File: src/rtl/ncl_rx_pkg.sv
// ---------------------------------------------------------------------------
// ncl_rx_pkg
//   Shared types for the NCL sum-capture receiver.
//   - rx_state_e : receiver handshake state (waiting for DATA / waiting for NULL)
//   - dr_class_e : classification of one dual-rail digit
//   - dr_class() : maps a {rail1, rail0} pair to its class
// ---------------------------------------------------------------------------
package ncl_rx_pkg;

    typedef enum logic {
        WAIT_DATA = 1'b0,
        WAIT_NULL = 1'b1
    } rx_state_e;

    typedef enum logic [1:0] {
        DR_NULL    = 2'd0,
        DR_DATA    = 2'd1,
        DR_ILLEGAL = 2'd2
    } dr_class_e;

    // pair = {rail1, rail0}
    function automatic dr_class_e dr_class(input logic [1:0] pair);
        dr_class_e c;
        case (pair)
            2'b00:   c = DR_NULL;
            2'b11:   c = DR_ILLEGAL;
            default: c = DR_DATA;
        endcase
        return c;
    endfunction

endpackage

File: src/rtl/ncl_dr_sync.sv
// ---------------------------------------------------------------------------
// ncl_dr_sync
//   Synchronises one dual-rail digit into the capture clock domain and
//   classifies it. Each rail passes SYNC_STAGES flops; the last stage is
//   compared with its value one cycle earlier so that a digit is only
//   reported once its synced pair has been stable for a full cycle.
// Ports
//   clk     in   capture clock
//   rst     in   asynchronous active-high reset
//   rail    in   {rail1, rail0} of the digit (asynchronous to clk)
//   stable  out  synced pair equals its previous-cycle value
//   cls     out  class of the synced pair (NULL / DATA / ILLEGAL)
//   value   out  rail1 of the synced pair (single-rail data bit)
// ---------------------------------------------------------------------------
module ncl_dr_sync
    import ncl_rx_pkg::*;
#(
    parameter int SYNC_STAGES = 2
) (
    input  logic       clk,
    input  logic       rst,
    input  logic [1:0] rail,
    output logic       stable,
    output dr_class_e  cls,
    output logic       value
);

    logic [SYNC_STAGES-1:0][1:0] sync_q;
    logic [SYNC_STAGES-1:0][1:0] sync_d;
    logic [1:0]                  prev_q;
    logic [1:0]                  prev_d;

    // Rails are monotonic within a wavefront, so each rail is synchronised on
    // its own; the stability compare hides any skew between the two chains.
    always_comb begin
        sync_d = {sync_q[SYNC_STAGES-2:0], rail};
        prev_d = sync_q[SYNC_STAGES-1];
    end

    always_ff @(posedge clk or posedge rst) begin
        if (rst) begin
            sync_q <= '0;
            prev_q <= '0;
        end else begin
            sync_q <= sync_d;
            prev_q <= prev_d;
        end
    end

    // ---- classification of the last sync stage ----
    assign stable = (sync_q[SYNC_STAGES-1] == prev_q);
    assign cls    = dr_class(sync_q[SYNC_STAGES-1]);
    assign value  = sync_q[SYNC_STAGES-1][1];

endmodule

File: src/rtl/ncl_sum_capture.sv
// ---------------------------------------------------------------------------
// ncl_sum_capture
//   Clocked receiver for the dual-rail sum of the NCL two-D counter. Drives
//   per-digit completion (sumcomp) back upstream and presents every complete
//   DATA wavefront as a single-rail word on a valid/ready port.
// Ports
//   clk        in   capture clock
//   init       in   asynchronous active-high reset (shared with the counter ring)
//   sum_dr     in   dual-rail digits, digit k on [2k+1:2k], [2k+1] = rail1
//   sumcomp    out  per-digit completion: 1 = DATA accepted, 0 = request DATA
//   out_data   out  captured word, bit k = rail1 of digit k
//   out_valid  out  out_data holds an unconsumed word
//   out_ready  in   sink accepts out_data when out_valid && out_ready
//   err        out  sticky protocol error
// Build option
//   NCL_SUM_CAPTURE_ERR_EN : enables ILLEGAL-digit and wavefront-overrun
//   detection on err. Without it err is tied low and an ILLEGAL digit simply
//   stalls the handshake until it becomes legal.
// ---------------------------------------------------------------------------
module ncl_sum_capture
    import ncl_rx_pkg::*;
#(
    parameter int DIGITS      = 32,
    parameter int SYNC_STAGES = 2
) (
    input  logic                clk,
    input  logic                init,
    input  logic [2*DIGITS-1:0] sum_dr,
    output logic [DIGITS-1:0]   sumcomp,
    output logic [DIGITS-1:0]   out_data,
    output logic                out_valid,
    input  logic                out_ready,
    output logic                err
);

    logic [DIGITS-1:0] dig_stable;
    logic [DIGITS-1:0] dig_val;
    dr_class_e         dig_cls [DIGITS];
    logic [DIGITS-1:0] dig_data;
    logic [DIGITS-1:0] dig_null;

    for (genvar g = 0; g < DIGITS; g++) begin : g_digit
        ncl_dr_sync #(
            .SYNC_STAGES (SYNC_STAGES)
        ) u_sync (
            .clk    (clk),
            .rst    (init),
            .rail   (sum_dr[2*g+1:2*g]),
            .stable (dig_stable[g]),
            .cls    (dig_cls[g]),
            .value  (dig_val[g])
        );
    end

    // ---- completeness trees over stable digit classes ----
    always_comb begin
        dig_data = '0;
        dig_null = '0;
        for (int k = 0; k < DIGITS; k++) begin
            dig_data[k] = dig_stable[k] && (dig_cls[k] == DR_DATA);
            dig_null[k] = dig_stable[k] && (dig_cls[k] == DR_NULL);
        end
    end

    logic all_data;
    logic all_null;
    assign all_data = &dig_data;
    assign all_null = &dig_null;

    // ---- handshake FSM and output buffer ----
    rx_state_e         state_q,     state_d;
    logic [DIGITS-1:0] sumcomp_q,   sumcomp_d;
    logic [DIGITS-1:0] out_data_q,  out_data_d;
    logic              out_valid_q, out_valid_d;
    logic              capture;

    // A word is only taken into a free (or simultaneously drained) buffer, so
    // a full buffer stalls upstream on DATA instead of overwriting.
    assign capture = (state_q == WAIT_DATA) && all_data && (!out_valid_q || out_ready);

    always_ff @(posedge clk or posedge init) begin
        if (init) begin
            state_q     <= WAIT_DATA;
            sumcomp_q   <= '0;
            out_data_q  <= '0;
            out_valid_q <= 1'b0;
        end else begin
            state_q     <= state_d;
            sumcomp_q   <= sumcomp_d;
            out_data_q  <= out_data_d;
            out_valid_q <= out_valid_d;
        end
    end

    always_comb begin
        state_d = state_q;
        case (state_q)
            WAIT_DATA: if (capture)  state_d = WAIT_NULL;
            WAIT_NULL: if (all_null) state_d = WAIT_DATA;
            default:                 state_d = WAIT_DATA;
        endcase
    end

    always_comb begin
        sumcomp_d   = sumcomp_q;
        out_data_d  = out_data_q;
        out_valid_d = out_valid_q && !out_ready;
        if (capture) begin
            out_data_d  = dig_val;
            out_valid_d = 1'b1;
            sumcomp_d   = '1;
        end
        if ((state_q == WAIT_NULL) && all_null) begin
            sumcomp_d = '0;
        end
    end

    // sumcomp comes straight from one register, so all bits switch together.
    assign sumcomp   = sumcomp_q;
    assign out_data  = out_data_q;
    assign out_valid = out_valid_q;

`ifdef NCL_SUM_CAPTURE_ERR_EN
    // ---- protocol error detection ----
    logic [DIGITS-1:0] dig_ill;
    logic [DIGITS-1:0] seen_null_q, seen_null_d;
    logic              err_q,       err_d;
    logic              overrun;

    always_comb begin
        dig_ill = '0;
        for (int k = 0; k < DIGITS; k++) begin
            dig_ill[k] = dig_stable[k] && (dig_cls[k] == DR_ILLEGAL);
        end
    end

    // Digits that already reached NULL in this return-to-null phase; one of
    // them showing DATA again means the next wavefront overran the handshake.
    assign overrun = (state_q == WAIT_NULL) && |(seen_null_q & dig_data);

    always_comb begin
        seen_null_d = '0;
        if (state_q == WAIT_NULL) begin
            seen_null_d = seen_null_q | dig_null;
        end
        err_d = err_q | (|dig_ill) | overrun;
    end

    always_ff @(posedge clk or posedge init) begin
        if (init) begin
            seen_null_q <= '0;
            err_q       <= 1'b0;
        end else begin
            seen_null_q <= seen_null_d;
            err_q       <= err_d;
        end
    end

    assign err = err_q;
`else
    assign err = 1'b0;
`endif

endmodule
File: config.mk
export PLATFORM = ihp-sg13g2
export DESIGN_NAME = ncl_sum_capture
export DESIGN_NICKNAME = d
export VERILOG_FILES = /design/src/rtl/ncl_rx_pkg.sv /design/src/rtl/ncl_dr_sync.sv /design/src/rtl/ncl_sum_capture.sv
export SDC_FILE = /design/constraint.sdc
export NUM_CORES = 1
export LEC_CHECK = 0
export CAP_MARGIN = 15
export CORE_ASPECT_RATIO = 1.75
export CORE_MARGIN = 22
export CORE_UTILIZATION = 59
export DETAILED_ROUTE_END_ITERATION = 8
export DONT_BUFFER_PORTS = 1
export PLACE_DENSITY = 0.92
export SKIP_LAST_GASP = 1
export SYNTH_ARGS = -nofsm -noshare
export SYNTH_HDL_FRONTEND = slang
export SYNTH_SLANG_ARGS = --single-unit
export TNS_END_PERCENT = 30
File: constraint.sdc
create_clock -name clk -period 7.1 [get_ports clk]
set_input_delay 1.42 -clock clk [delete_from_list [all_inputs] [get_ports clk]]
set_output_delay 1.42 -clock clk [all_outputs]
set_load 0.02 [all_outputs]
==> results.toml, run 1 <==
[placement]
gp_routability_congestion = 0.532
buffers_added_on_ports = 0
detailed_place_hpwl_microns = 17000
place.detailed.instances = 480
detailedPlace.worstSlack_ns = 4.02

[worst_hold_path]
hold_class = "flip-flop to flip-flop"

[cts]
h-tree-depth = 3
clock_sink_count = 227
maximum_number_of_buffers_from_clock_root_to_sink = 3
clock_tree.root_cell = "sg13g2_buf_8"
cts-buffers-inserted = 38
cts.clk_slew.worst_paths_ns = 0.02
insertion_delay_ns = 0.29
hold_fix_buffers_at_cts = 0
cts.repair_timing.setup_buffer_count = 0
post_cts_resized = 0
tritoncts_clock_tree = "built"

[sta]
slew_worst_pin_ns = 0.665
maxSlewHeadroom_pct = 73.5
tns_ns = 0
rsz0062_at_grt = "no"
max_freq_ghz = 0.334
worst_clock_skew_ns = 0.0113
hold_viol_final = 0
finalWorstSetupSlack_ns = 4.11
layout_min_cycle_time_ns = 2.99
setup-violations-final = 0
fanout_violations = 0
slew_violations = 0
finalCritPeriodShare_pct = 42.1

[power]
cellPowerDensity_nw_per_um2 = 186
power.total_mw = 2.95
power.static_leakage_nw = 663
vdd_ir_drop_max_mv = 2.90

[cells_and_area]
n_antenna_cell = 0
syn2layout_area_growth_pct = 11.5
instances_no_fill = 522
top_library_cells_by_usage_in_the_layout_fill_and_taps_aside = "226 x sg13g2_dfrbpq_1, 72 x sg13g2_xnor2_1, 44 x sg13g2_buf_1"
nNetsFinal = 587
final_layout_size_suffix_gt1_share_pct = 9.58
fill_cells = 855
multi_input_area_sq_um = 2660
area_taken_by_flip_flops_and_latches_sq_um = 11100
layout.cells.most_common = "sg13g2_dfrbpq_1"

[worst_setup_path]
worst_ep_arrival_time_ns = 1.57
critical_path_class = "flip-flop to primary output"
critPathMostFrequentCell = "sg13g2_buf_1"
worst_path_required_ns = 5.68
critical_path_buf_inv_count = 2
cp_cell_sequence = "buf_1 > buf_1"
timing.critical_path.to_type = "primary output"
critical_path.top_delay_family = "buffers and inverters"
element_type_at_the_critical_path_start = "flip-flop"
max_stage_delay_ns = 0.61
regToRegSetupSlack_ns = 4.90
crit_path_max_fanout = 8
cpMaxStageDelayCell = "sg13g2_buf_1"

[detailed_routing]
via_per_inst = 7.67
metal2_length_microns = 12900
firstDrtPassIters = 5
wl_metal3_microns = 8890
wl_metal4_microns = 1690
post_drt_wl_per_cell_microns = 45.0
drcViolationCount = 0
drt-total-wl_microns = 23500
via_count = 4004
final_antenna_net_count = 0
detailed_router_s_first_iteration_violation_count = 243

[die]
nWellTaps = 0
rows = 54
ioPinCount = 133
floorplan.die_area_sq_um = 40200
start_util_pct = 59.4
die_width_microns = 161
die-height_microns = 249
floorplan.core_area_sq_um = 23900

[synth]
ys_ff_latch = 227
synthDistinctLibCells = 26
netlist_area_sq_um = 14200
synth_ff_type = "sg13g2_dfrbpq_1"
netlist_instances = 472
syn_avg_cell_area_sq_um = 30.1
synth_seq_area_share_pct = 78.3
synth_nets = 539
ys_warn_count = 1

[grt]
number_of_global_route_vias_before_repair = 4127
remaining_global_route_overflow = 0
first_pass_grt_wire_length_microns = 35000
antenna_violations_before_repair = 0
grt.total_usage_pct = 8.09
grt_max_degree = 9

[status]
run_status = "finished clean"

[run]
drv_cap = 0
[path summary, 6_finish.rpt]
path	startpoint	endpoint	cells past startpoint
max	sumcomp[30]	sumcomp[24]	2
min	g_digit[30].u_sync.sync_d[3]	g_digit[30].u_sync.prev_d[1]	0
max reg2reg	g_digit[21].u_sync.prev_d[1]	out_data[12]	9
min reg2reg	g_digit[30].u_sync.sync_d[3]	g_digit[30].u_sync.prev_d[1]	0
max in group asynchronous	init	g_digit[31].u_sync.prev_d[0]	7
min in group asynchronous	init	g_digit[11].u_sync.sync_d[3]	2
[cells in the mapped netlist, types with 2 or more instances]
library cell	instances	area share, %
sg13g2_xnor2_1	72	7.4
sg13g2_nor2_1	20	1.0
sg13g2_a22oi_1	10	0.76
sg13g2_and2_1	9	0.58
sg13g2_nor4_2	2	0.31
sg13g2_mux2_2	5	0.70
sg13g2_buf_1	32	1.6
sg13g2_inv_1	3	0.12
sg13g2_nand3_1	2	0.13
sg13g2_nand4_1	24	1.8
sg13g2_nor2b_1	4	0.26
sg13g2_mux2_1	27	3.5
sg13g2_buf_16	3	0.96
sg13g2_or4_1	2	0.20
sg13g2_or2_1	4	0.26
sg13g2_xor2_1	3	0.31
sg13g2_dfrbpq_1	227	78
sg13g2_nor4_1	15	1.2
[sequential cells by signal, indices dropped and copies added, names as in the netlist]
register	count
g_digit.u_sync.prev_d	64
out_valid	1
sumcomp	1
g_digit.u_sync.sync_d	64
g_digit.u_sync.prev_q	64
state_q	1
out_data	32
[power breakdown]
| part | switching [mW] | total [mW] | internal, mW |
|---|---|---|---|
| clock | 0.354 | 1.12 | 0.766 |
| sequential | 0.0280 | 1.78 | 1.75 |
| combinational | 0.0341 | 0.0553 | 0.0212 |
[final cells by class]
| class | instances | share of cell area [%] |
|---|---|---|
| Sequential cell | 227 | 70.2 |
| Multi-Input combinational cell | 205 | 16.8 |
| Clock buffer | 42 | 10.8 |
| Timing Repair Buffer | 44 | 2.02 |
| Inverter | 3 | 0.103 |
| Tie cell | 1 | 0.0458 |
[per-stage QoR]
step	utilization [%]	area (sq um)	hold WS, ns
floorplan	-	14200	0.184
global placement	59.1	14100	0.184
detailed placement	59.1	14100	0.184
CTS	66.2	15800	0.189
global route	66.2	15800	0.191
finish	66.2	15800	0.187
[worst reg2reg max path, delay by kind of cell, from the launching register on]
kind                      cells  stage delay (ns)
muxes                         1             0.16
xor gates and xnor gates      1             0.19
DFF                           1             0.24
and+or+nand+nor               4             0.89
buffers and inverters         3             0.61
[cell families after synthesis]
kind of cell | after synthesis | share of synthesized area [%]
buf+inv | 39 | 2.88
simple gates | 86 | 6.04
xor+xnor | 75 | 7.67
mux | 32 | 4.15
compound gates | 12 | 0.892
flops | 227 | 78.3
other cells | 1 | 0.0511
[metal layers]
metal / part of all wire [%] / vias up / track usage, %
Metal2: 55 / 1922 / 22.6
Metal1: - / 1875 / -
Metal4: 7.2 / 8 / 1.14
Metal3: 38 / 199 / 10.3
Metal5: 0.12 / - / 0
Note: power is estimated with default switching activity, not from simulation.
==> run 2: changes to the inputs <==
ABC_AREA = 1   (was default)
CORE_UTILIZATION = 54   (was 59)
PLACE_DENSITY = 0.89   (was 0.92)
clock period = 2.4 ns   (was 7.1 ns; I/O delays follow)
==> results.toml, run 2 <==
[synth]
synth.mux.area_fraction_pct = 0
netlist_top_cells_area = "sg13g2_dfrbpq_1 71%, sg13g2_nand2_1 6.7%, sg13g2_nand2_2 4.7%"
netlist_instances = 725
ys_warn_count = 1
synth.top_cells.by_count = "227 x sg13g2_dfrbpq_1, 144 x sg13g2_nand2_1, 84 x sg13g2_nor2_1"
yosys.area_share.simple_pct = 18.4
yosysMostFrequentCell = "sg13g2_dfrbpq_1"
synthDominantAreaCellType = "sg13g2_dfrbpq_1"
synthDistinctLibCells = 21
yosysTopAreaCellShare_pct = 71.1
synth_nets = 792
ys_ff_latch = 227
synthXorXnorAreaFrac_pct = 6.58
synth-compound-area-share_pct = 0.232
synth_seq_area_share_pct = 71.1
synth_ff_type = "sg13g2_dfrbpq_1"
netlist_area_sq_um = 15700
syn_avg_cell_area_sq_um = 21.6
synth_comb_area_leader = "simple AND/OR/NAND/NOR gates"

[power]
power_switching_share_pct = 14.3
intPower_mw = 7.52
vdd_ir_drop_max_mv = 7.78
power.net_switching_mw = 1.25
power.static_leakage_nw = 839
cellPowerDensity_nw_per_um2 = 505
power.total_mw = 8.78
power.combinational.fraction_pct = 2.5
reg_power_share_pct = 59.8
clock_power_share_pct = 37.7

[sta]
worst_clock_skew_ns = 0.0111
layout_min_cycle_time_ns = 1.70
fanout_violations = 0
slew_worst_pin_ns = 0.340
max_freq_ghz = 0.589
slew_violations = 0
tns_ns = 0
rsz0062_at_grt = "no"
maxSlewHeadroom_pct = 86.5
hold_viol_final = 0
finalCritPeriodShare_pct = 70.8
setup-violations-final = 0

[cells_and_area]
final_layout_size_suffix_gt1_share_pct = 18.4
n_antenna_cell = 0
syn2layout_area_growth_pct = 11.1
top_library_cells_by_usage_in_the_layout_fill_and_taps_aside = "226 x sg13g2_dfrbpq_1, 144 x sg13g2_nand2_1, 84 x sg13g2_nor2_1"
nNetsFinal = 841
layout.cells.most_common = "sg13g2_dfrbpq_1"

[cts]
clock_sink_count = 227
cts-buffers-inserted = 38
hold_fix_buffers_at_cts = 0
h-tree-depth = 3
post_cts_resized = 0
cts.clk_slew.worst_paths_ns = 0.02
cts.repair_timing.setup_buffer_count = 0
insertion_delay_ns = 0.28
maximum_number_of_buffers_from_clock_root_to_sink = 3
clock_tree.root_cell = "sg13g2_buf_8"
tritoncts_clock_tree = "built"

[grt]
grt.total_usage_pct = 7.21
grt_max_degree = 9
antenna_violations_before_repair = 0
number_of_global_route_vias_before_repair = 4852
remaining_global_route_overflow = 0
first_pass_grt_wire_length_microns = 36500

[worst_setup_path]
regToRegEndpoint = "out_data[15]"
reg2reg_depth = 14
worst_path_required_ns = 1.92
r2r_start = "g_digit[27].u_sync.prev_d[1]"
cp_cell_sequence = "buf_2 > buf_2"
crit_path_max_fanout = 8
critPathMostFrequentCell = "sg13g2_buf_2"
regToRegSetupSlack_ns = 0.71
max_stage_delay_ns = 0.39
crit_end = "sumcomp[13]"
crit_path_start = "sumcomp[30]"
worst_ep_arrival_time_ns = 1.22
element_type_at_the_critical_path_start = "flip-flop"
cpMaxStageDelayCell = "sg13g2_buf_2"
critical_path_class = "flip-flop to primary output"
timing.critical_path.to_type = "primary output"

[detailed_routing]
post_drt_wl_per_cell_microns = 31.4
drt-total-wl_microns = 24400
via_per_inst = 6.15
drcViolationCount = 0
via_count = 4771
firstDrtPassIters = 4
detailed_router_s_first_iteration_violation_count = 277
final_antenna_net_count = 0

[die]
floorplan.core_area_sq_um = 28600
start_util_pct = 54.8
nWellTaps = 0
floorplan.die_area_sq_um = 46500
die-height_microns = 269
ioPinCount = 133
die_width_microns = 173
rows = 59

[run]
drv_cap = 0

[status]
run_status = "finished clean"

[worst_hold_path]
hold_class = "flip-flop to flip-flop"

[placement]
buffers_added_on_ports = 0
gp_routability_congestion = 0.519
detailed_place_hpwl_microns = 18300
-- run 2: cell types whose count changed after synthesis, sizes merged, moves of 5 or more --
cell    previous run  this run
nand2              1       212
nor2              20       103
inv                3        38
mux2              32         0
xnor2             72        47
xor2               3        24
nand4             24         4
nor4              17         0
a22oi             10         0
and2               9         0
nand2b             1         9
nor3               0         5
-- run 2: per-layer routing --
| layer | wire [microns] | vias up | track usage, % | share of wire, % |
|---|---|---|---|---|
| Metal1 | - | 2482 | - | - |
| Metal2 | 13200 | 2138 | 19.0 | 54 |
| Metal3 | 9640 | 149 | 9.88 | 40 |
| Metal4 | 1480 | 2 | 0.995 | 6.1 |
| Metal5 | 25 | - | 0 | 0.10 |
-- run 2: worst min path at each step --
stage               slack (ns)                           end  cells after the start                    startpoint
floorplan                 0.18   g_digit[0].u_sync.prev_d[0]                      0   g_digit[0].u_sync.sync_d[2]
global placement          0.18   g_digit[1].u_sync.prev_d[1]                      0   g_digit[1].u_sync.sync_d[3]
detailed placement        0.18  g_digit[13].u_sync.prev_d[1]                      0  g_digit[13].u_sync.sync_d[3]
CTS                       0.19  g_digit[22].u_sync.prev_d[1]                      0  g_digit[22].u_sync.sync_d[3]
global route              0.18  g_digit[14].u_sync.sync_d[2]                      0                    sum_dr[28]
finish                    0.19  g_digit[23].u_sync.prev_d[0]                      0  g_digit[23].u_sync.sync_d[2]
-- run 2: cell type report --
type,count,area [sq um]
clock buffers,42,1710
fillers,1315,11200
inverters,38,216
tie cells,1,7.26
flip-flops and latches,227,11100
multi-input cells,420,3950
repair buffers,48,381
-- run 2: worst max-delay path: cells and delay by family (launching register included) --
kind	cells	cell delay [ns]
buffers and inverters	2	0.70
flip-flops	1	0.24
-- run 2: power groups by stage --
stage	sequential, mW	clock, mW	combinational (mW)
detailed placement	5.28	0	0.216
floorplan	5.26	0	0.164
global route	5.26	3.47	0.244
finish	5.25	3.31	0.221
global placement	5.28	0	0.207
CTS	5.25	3.34	0.220
-- run 2: metrics by stage --
stage	cells	hold slack (ns)	instance area, sq um	util [%]	worst slack, ns
floorplan	725	0.184	15700	-	0.714
CTS	776	0.186	17400	60.8	0.663
global placement	734	0.184	15700	54.9	0.636
global route	776	0.175	17400	60.8	0.510
finish	776	0.187	17400	60.8	0.701
detailed placement	734	0.184	15700	54.9	0.580
-- run 2: cell families (layout without fill, tap and decap cells) --
| kind of cell | Yosys count | after routing |
|---|---|---|
| AND/OR/NAND/NOR | 345 | 345 |
| other | 1 | 1 |
| flip-flops | 227 | 227 |
| XOR/XNOR | 71 | 71 |
| AO/OA/AOI/OAI | 4 | 4 |
| buffers and inverters | 77 | 128 |
==> run 3: changes to the inputs <==
ABC_AREA = 0   (was 1)
CORE_UTILIZATION = 59   (was 54)
PLACE_DENSITY = 0.92   (was 0.89)
clock period = 1.75 ns   (was 2.4 ns; I/O delays follow)
==> results.toml, run 3 (synthesis gave the netlist of run 1 again) <==
[grt]
grt.total_usage_pct = 9.37
antenna_violations_before_repair = 0
first_pass_grt_wire_length_microns = 39800
grt_max_degree = 9
number_of_global_route_vias_before_repair = 4426
remaining_global_route_overflow = 0

[cells_and_area]
top_library_cells_by_usage_in_the_layout_fill_and_taps_aside = "218 x sg13g2_dfrbpq_1, 72 x sg13g2_xnor2_1, 60 x sg13g2_buf_1"
syn2layout_area_growth_pct = 15.4
n_antenna_cell = 0
area_taken_by_flip_flops_and_latches_sq_um = 11100
fill_cells = 802
final_core_util_pct = 68.6
layout.cells.most_common = "sg13g2_dfrbpq_1"
nNetsFinal = 624
final_layout_size_suffix_gt1_share_pct = 15.7
multi_input_area_sq_um = 2740

[cts]
clock_sink_count = 227
tritoncts_clock_tree = "built"
cts.clk_slew.worst_paths_ns = 0.02
cts-buffers-inserted = 38
h-tree-depth = 3
clock_tree.root_cell = "sg13g2_buf_8"
insertion_delay_ns = 0.29
maximum_number_of_buffers_from_clock_root_to_sink = 3

[worst_setup_path]
critical_path_class = "flip-flop to flip-flop"
crit_path_max_fanout = 8
worst_path_required_ns = 1.91
worst_ep_arrival_time_ns = 1.95
timing.critical_path.to_type = "flip-flop"
element_type_at_the_critical_path_start = "flip-flop"

[die]
die_width_microns = 161
ioPinCount = 133
nWellTaps = 0
rows = 54
floorplan.core_area_sq_um = 23900
die-height_microns = 249
start_util_pct = 59.4
floorplan.die_area_sq_um = 40200

[sta]
layout_min_cycle_time_ns = 1.79
finalWorstSetupSlack_ns = -0.0401
fanout_violations = 0
setup-violations-final = 20
hold_ws_ns = 0.0924
slew_worst_pin_ns = 0.341
maxSlewHeadroom_pct = 86.4
finalCritPeriodShare_pct = 102
hold_viol_final = 0
rsz0062_at_grt = "yes"
slew_violations = 0
tns_ns = -0.303
max_freq_ghz = 0.559
worst_clock_skew_ns = 0.00678

[power]
cellPowerDensity_nw_per_um2 = 737
vdd_ir_drop_max_mv = 7.69
power.static_leakage_nw = 641

[detailed_routing]
drt-total-wl_microns = 28100
final_antenna_net_count = 0
firstDrtPassIters = 4
via_count = 4337
via_per_inst = 7.76
detailed_router_s_first_iteration_violation_count = 437
post_drt_wl_per_cell_microns = 50.3
drcViolationCount = 0

[run]
drv_cap = 0

[status]
failed_checks = "negative setup slack"
run_status = "finished, violations left"

[placement]
gp_routability_congestion = 0.534
detailed_place_hpwl_microns = 18700
buffers_added_on_ports = 0

[worst_hold_path]
hold_class = "primary input to flip-flop"
-- run 3: changes by cell type in the layout (fill, tap and decap cells not counted), moves of 17 or more --
cell | before | now
sg13g2_nor2_1 | 84 | 18
sg13g2_inv_1 | 35 | 2
sg13g2_nand4_1 | 4 | 24
sg13g2_buf_1 | 39 | 60
sg13g2_xnor2_1 | 47 | 72
sg13g2_xor2_1 | 24 | 3
sg13g2_nor2_2 | 19 | 2
sg13g2_nand2_1 | 144 | 1
sg13g2_nand2_2 | 68 | 0
sg13g2_mux2_1 | 0 | 27
-- run 3: final cells by class --
cell class / count / area share (%)
sequential: 227 / 68.0
multi-input combinational: 205 / 16.7
clock buffer: 42 / 10.4
timing repair buffer: 81 / 4.75
inverter: 3 / 0.133
tie: 1 / 0.0443
-- run 3: path summary, 6_finish.rpt --
kind / startpoint / endpoint / slack [ns] / cells after the start
max: g_digit[20].u_sync.prev_d[0] / out_data[29] / -0.04 / 9
min: sum_dr[2] / g_digit[1].u_sync.sync_d[2] / 0.09 / 0
max reg2reg: g_digit[20].u_sync.prev_d[0] / out_data[29] / -0.04 / 9
min reg2reg: g_digit[16].u_sync.sync_d[3] / g_digit[16].u_sync.prev_d[1] / 0.19 / 0
max in group asynchronous: init / out_data[0] / 0.88 / 4
min in group asynchronous: init / g_digit[5].u_sync.sync_d[3] / 0.23 / 1
-- run 3: critical path, cell delays in order (launching register included) --
cell and delay (ns):
sg13g2_dfrbpq_1 0.24, sg13g2_xnor2_1 0.16, sg13g2_nand4_1 0.21, sg13g2_nor4_2 0.19, sg13g2_buf_1 0.12, sg13g2_nand4_1 0.13
sg13g2_or4_1 0.25, sg13g2_buf_4 0.13, sg13g2_buf_8 0.10, sg13g2_mux2_2 0.16
-- run 3: stage by stage --
stage               instances  setup slack [ns]  instance area (sq um)  total power, mW
finish                    559           -0.0401                  16400             12.1
global route              559            -0.129                  16400             12.3
CTS                       557            0.0148                  16300             12.1
detailed placement        514           0.00806                  14500             7.49
global placement          514            0.0871                  14500             7.46
floorplan                 472             0.194                  14200             7.36
-- run 3: where the power goes --
part / switching, mW / total [mW] / internal (mW)
logic: 0.189 / 0.296 / 0.106
clock network: 1.48 / 4.59 / 3.11
registers: 0.102 / 7.20 / 7.10
total: 1.77 / 12.1 / 10.3
-- run 3: timing repair --
item / 4_1_cts / 5_1_grt
pin swaps: 9 / 9
endpoints found under the hold margin: 0 / 0
hold buffers: 0 / 0
resized for setup: 5 / 20
setup buffers: 1 / 2
setup endpoints to repair: 32 / 33
-- run 3: metal layers --
metal   global-route usage, %  up-vias  wire length [microns]
Metal1                      -     1947                      -
Metal2                   25.8     2098                  14800
Metal4                   2.34       10                   3060
Metal3                   11.4      282                  10200
Metal5                      0        -                     29
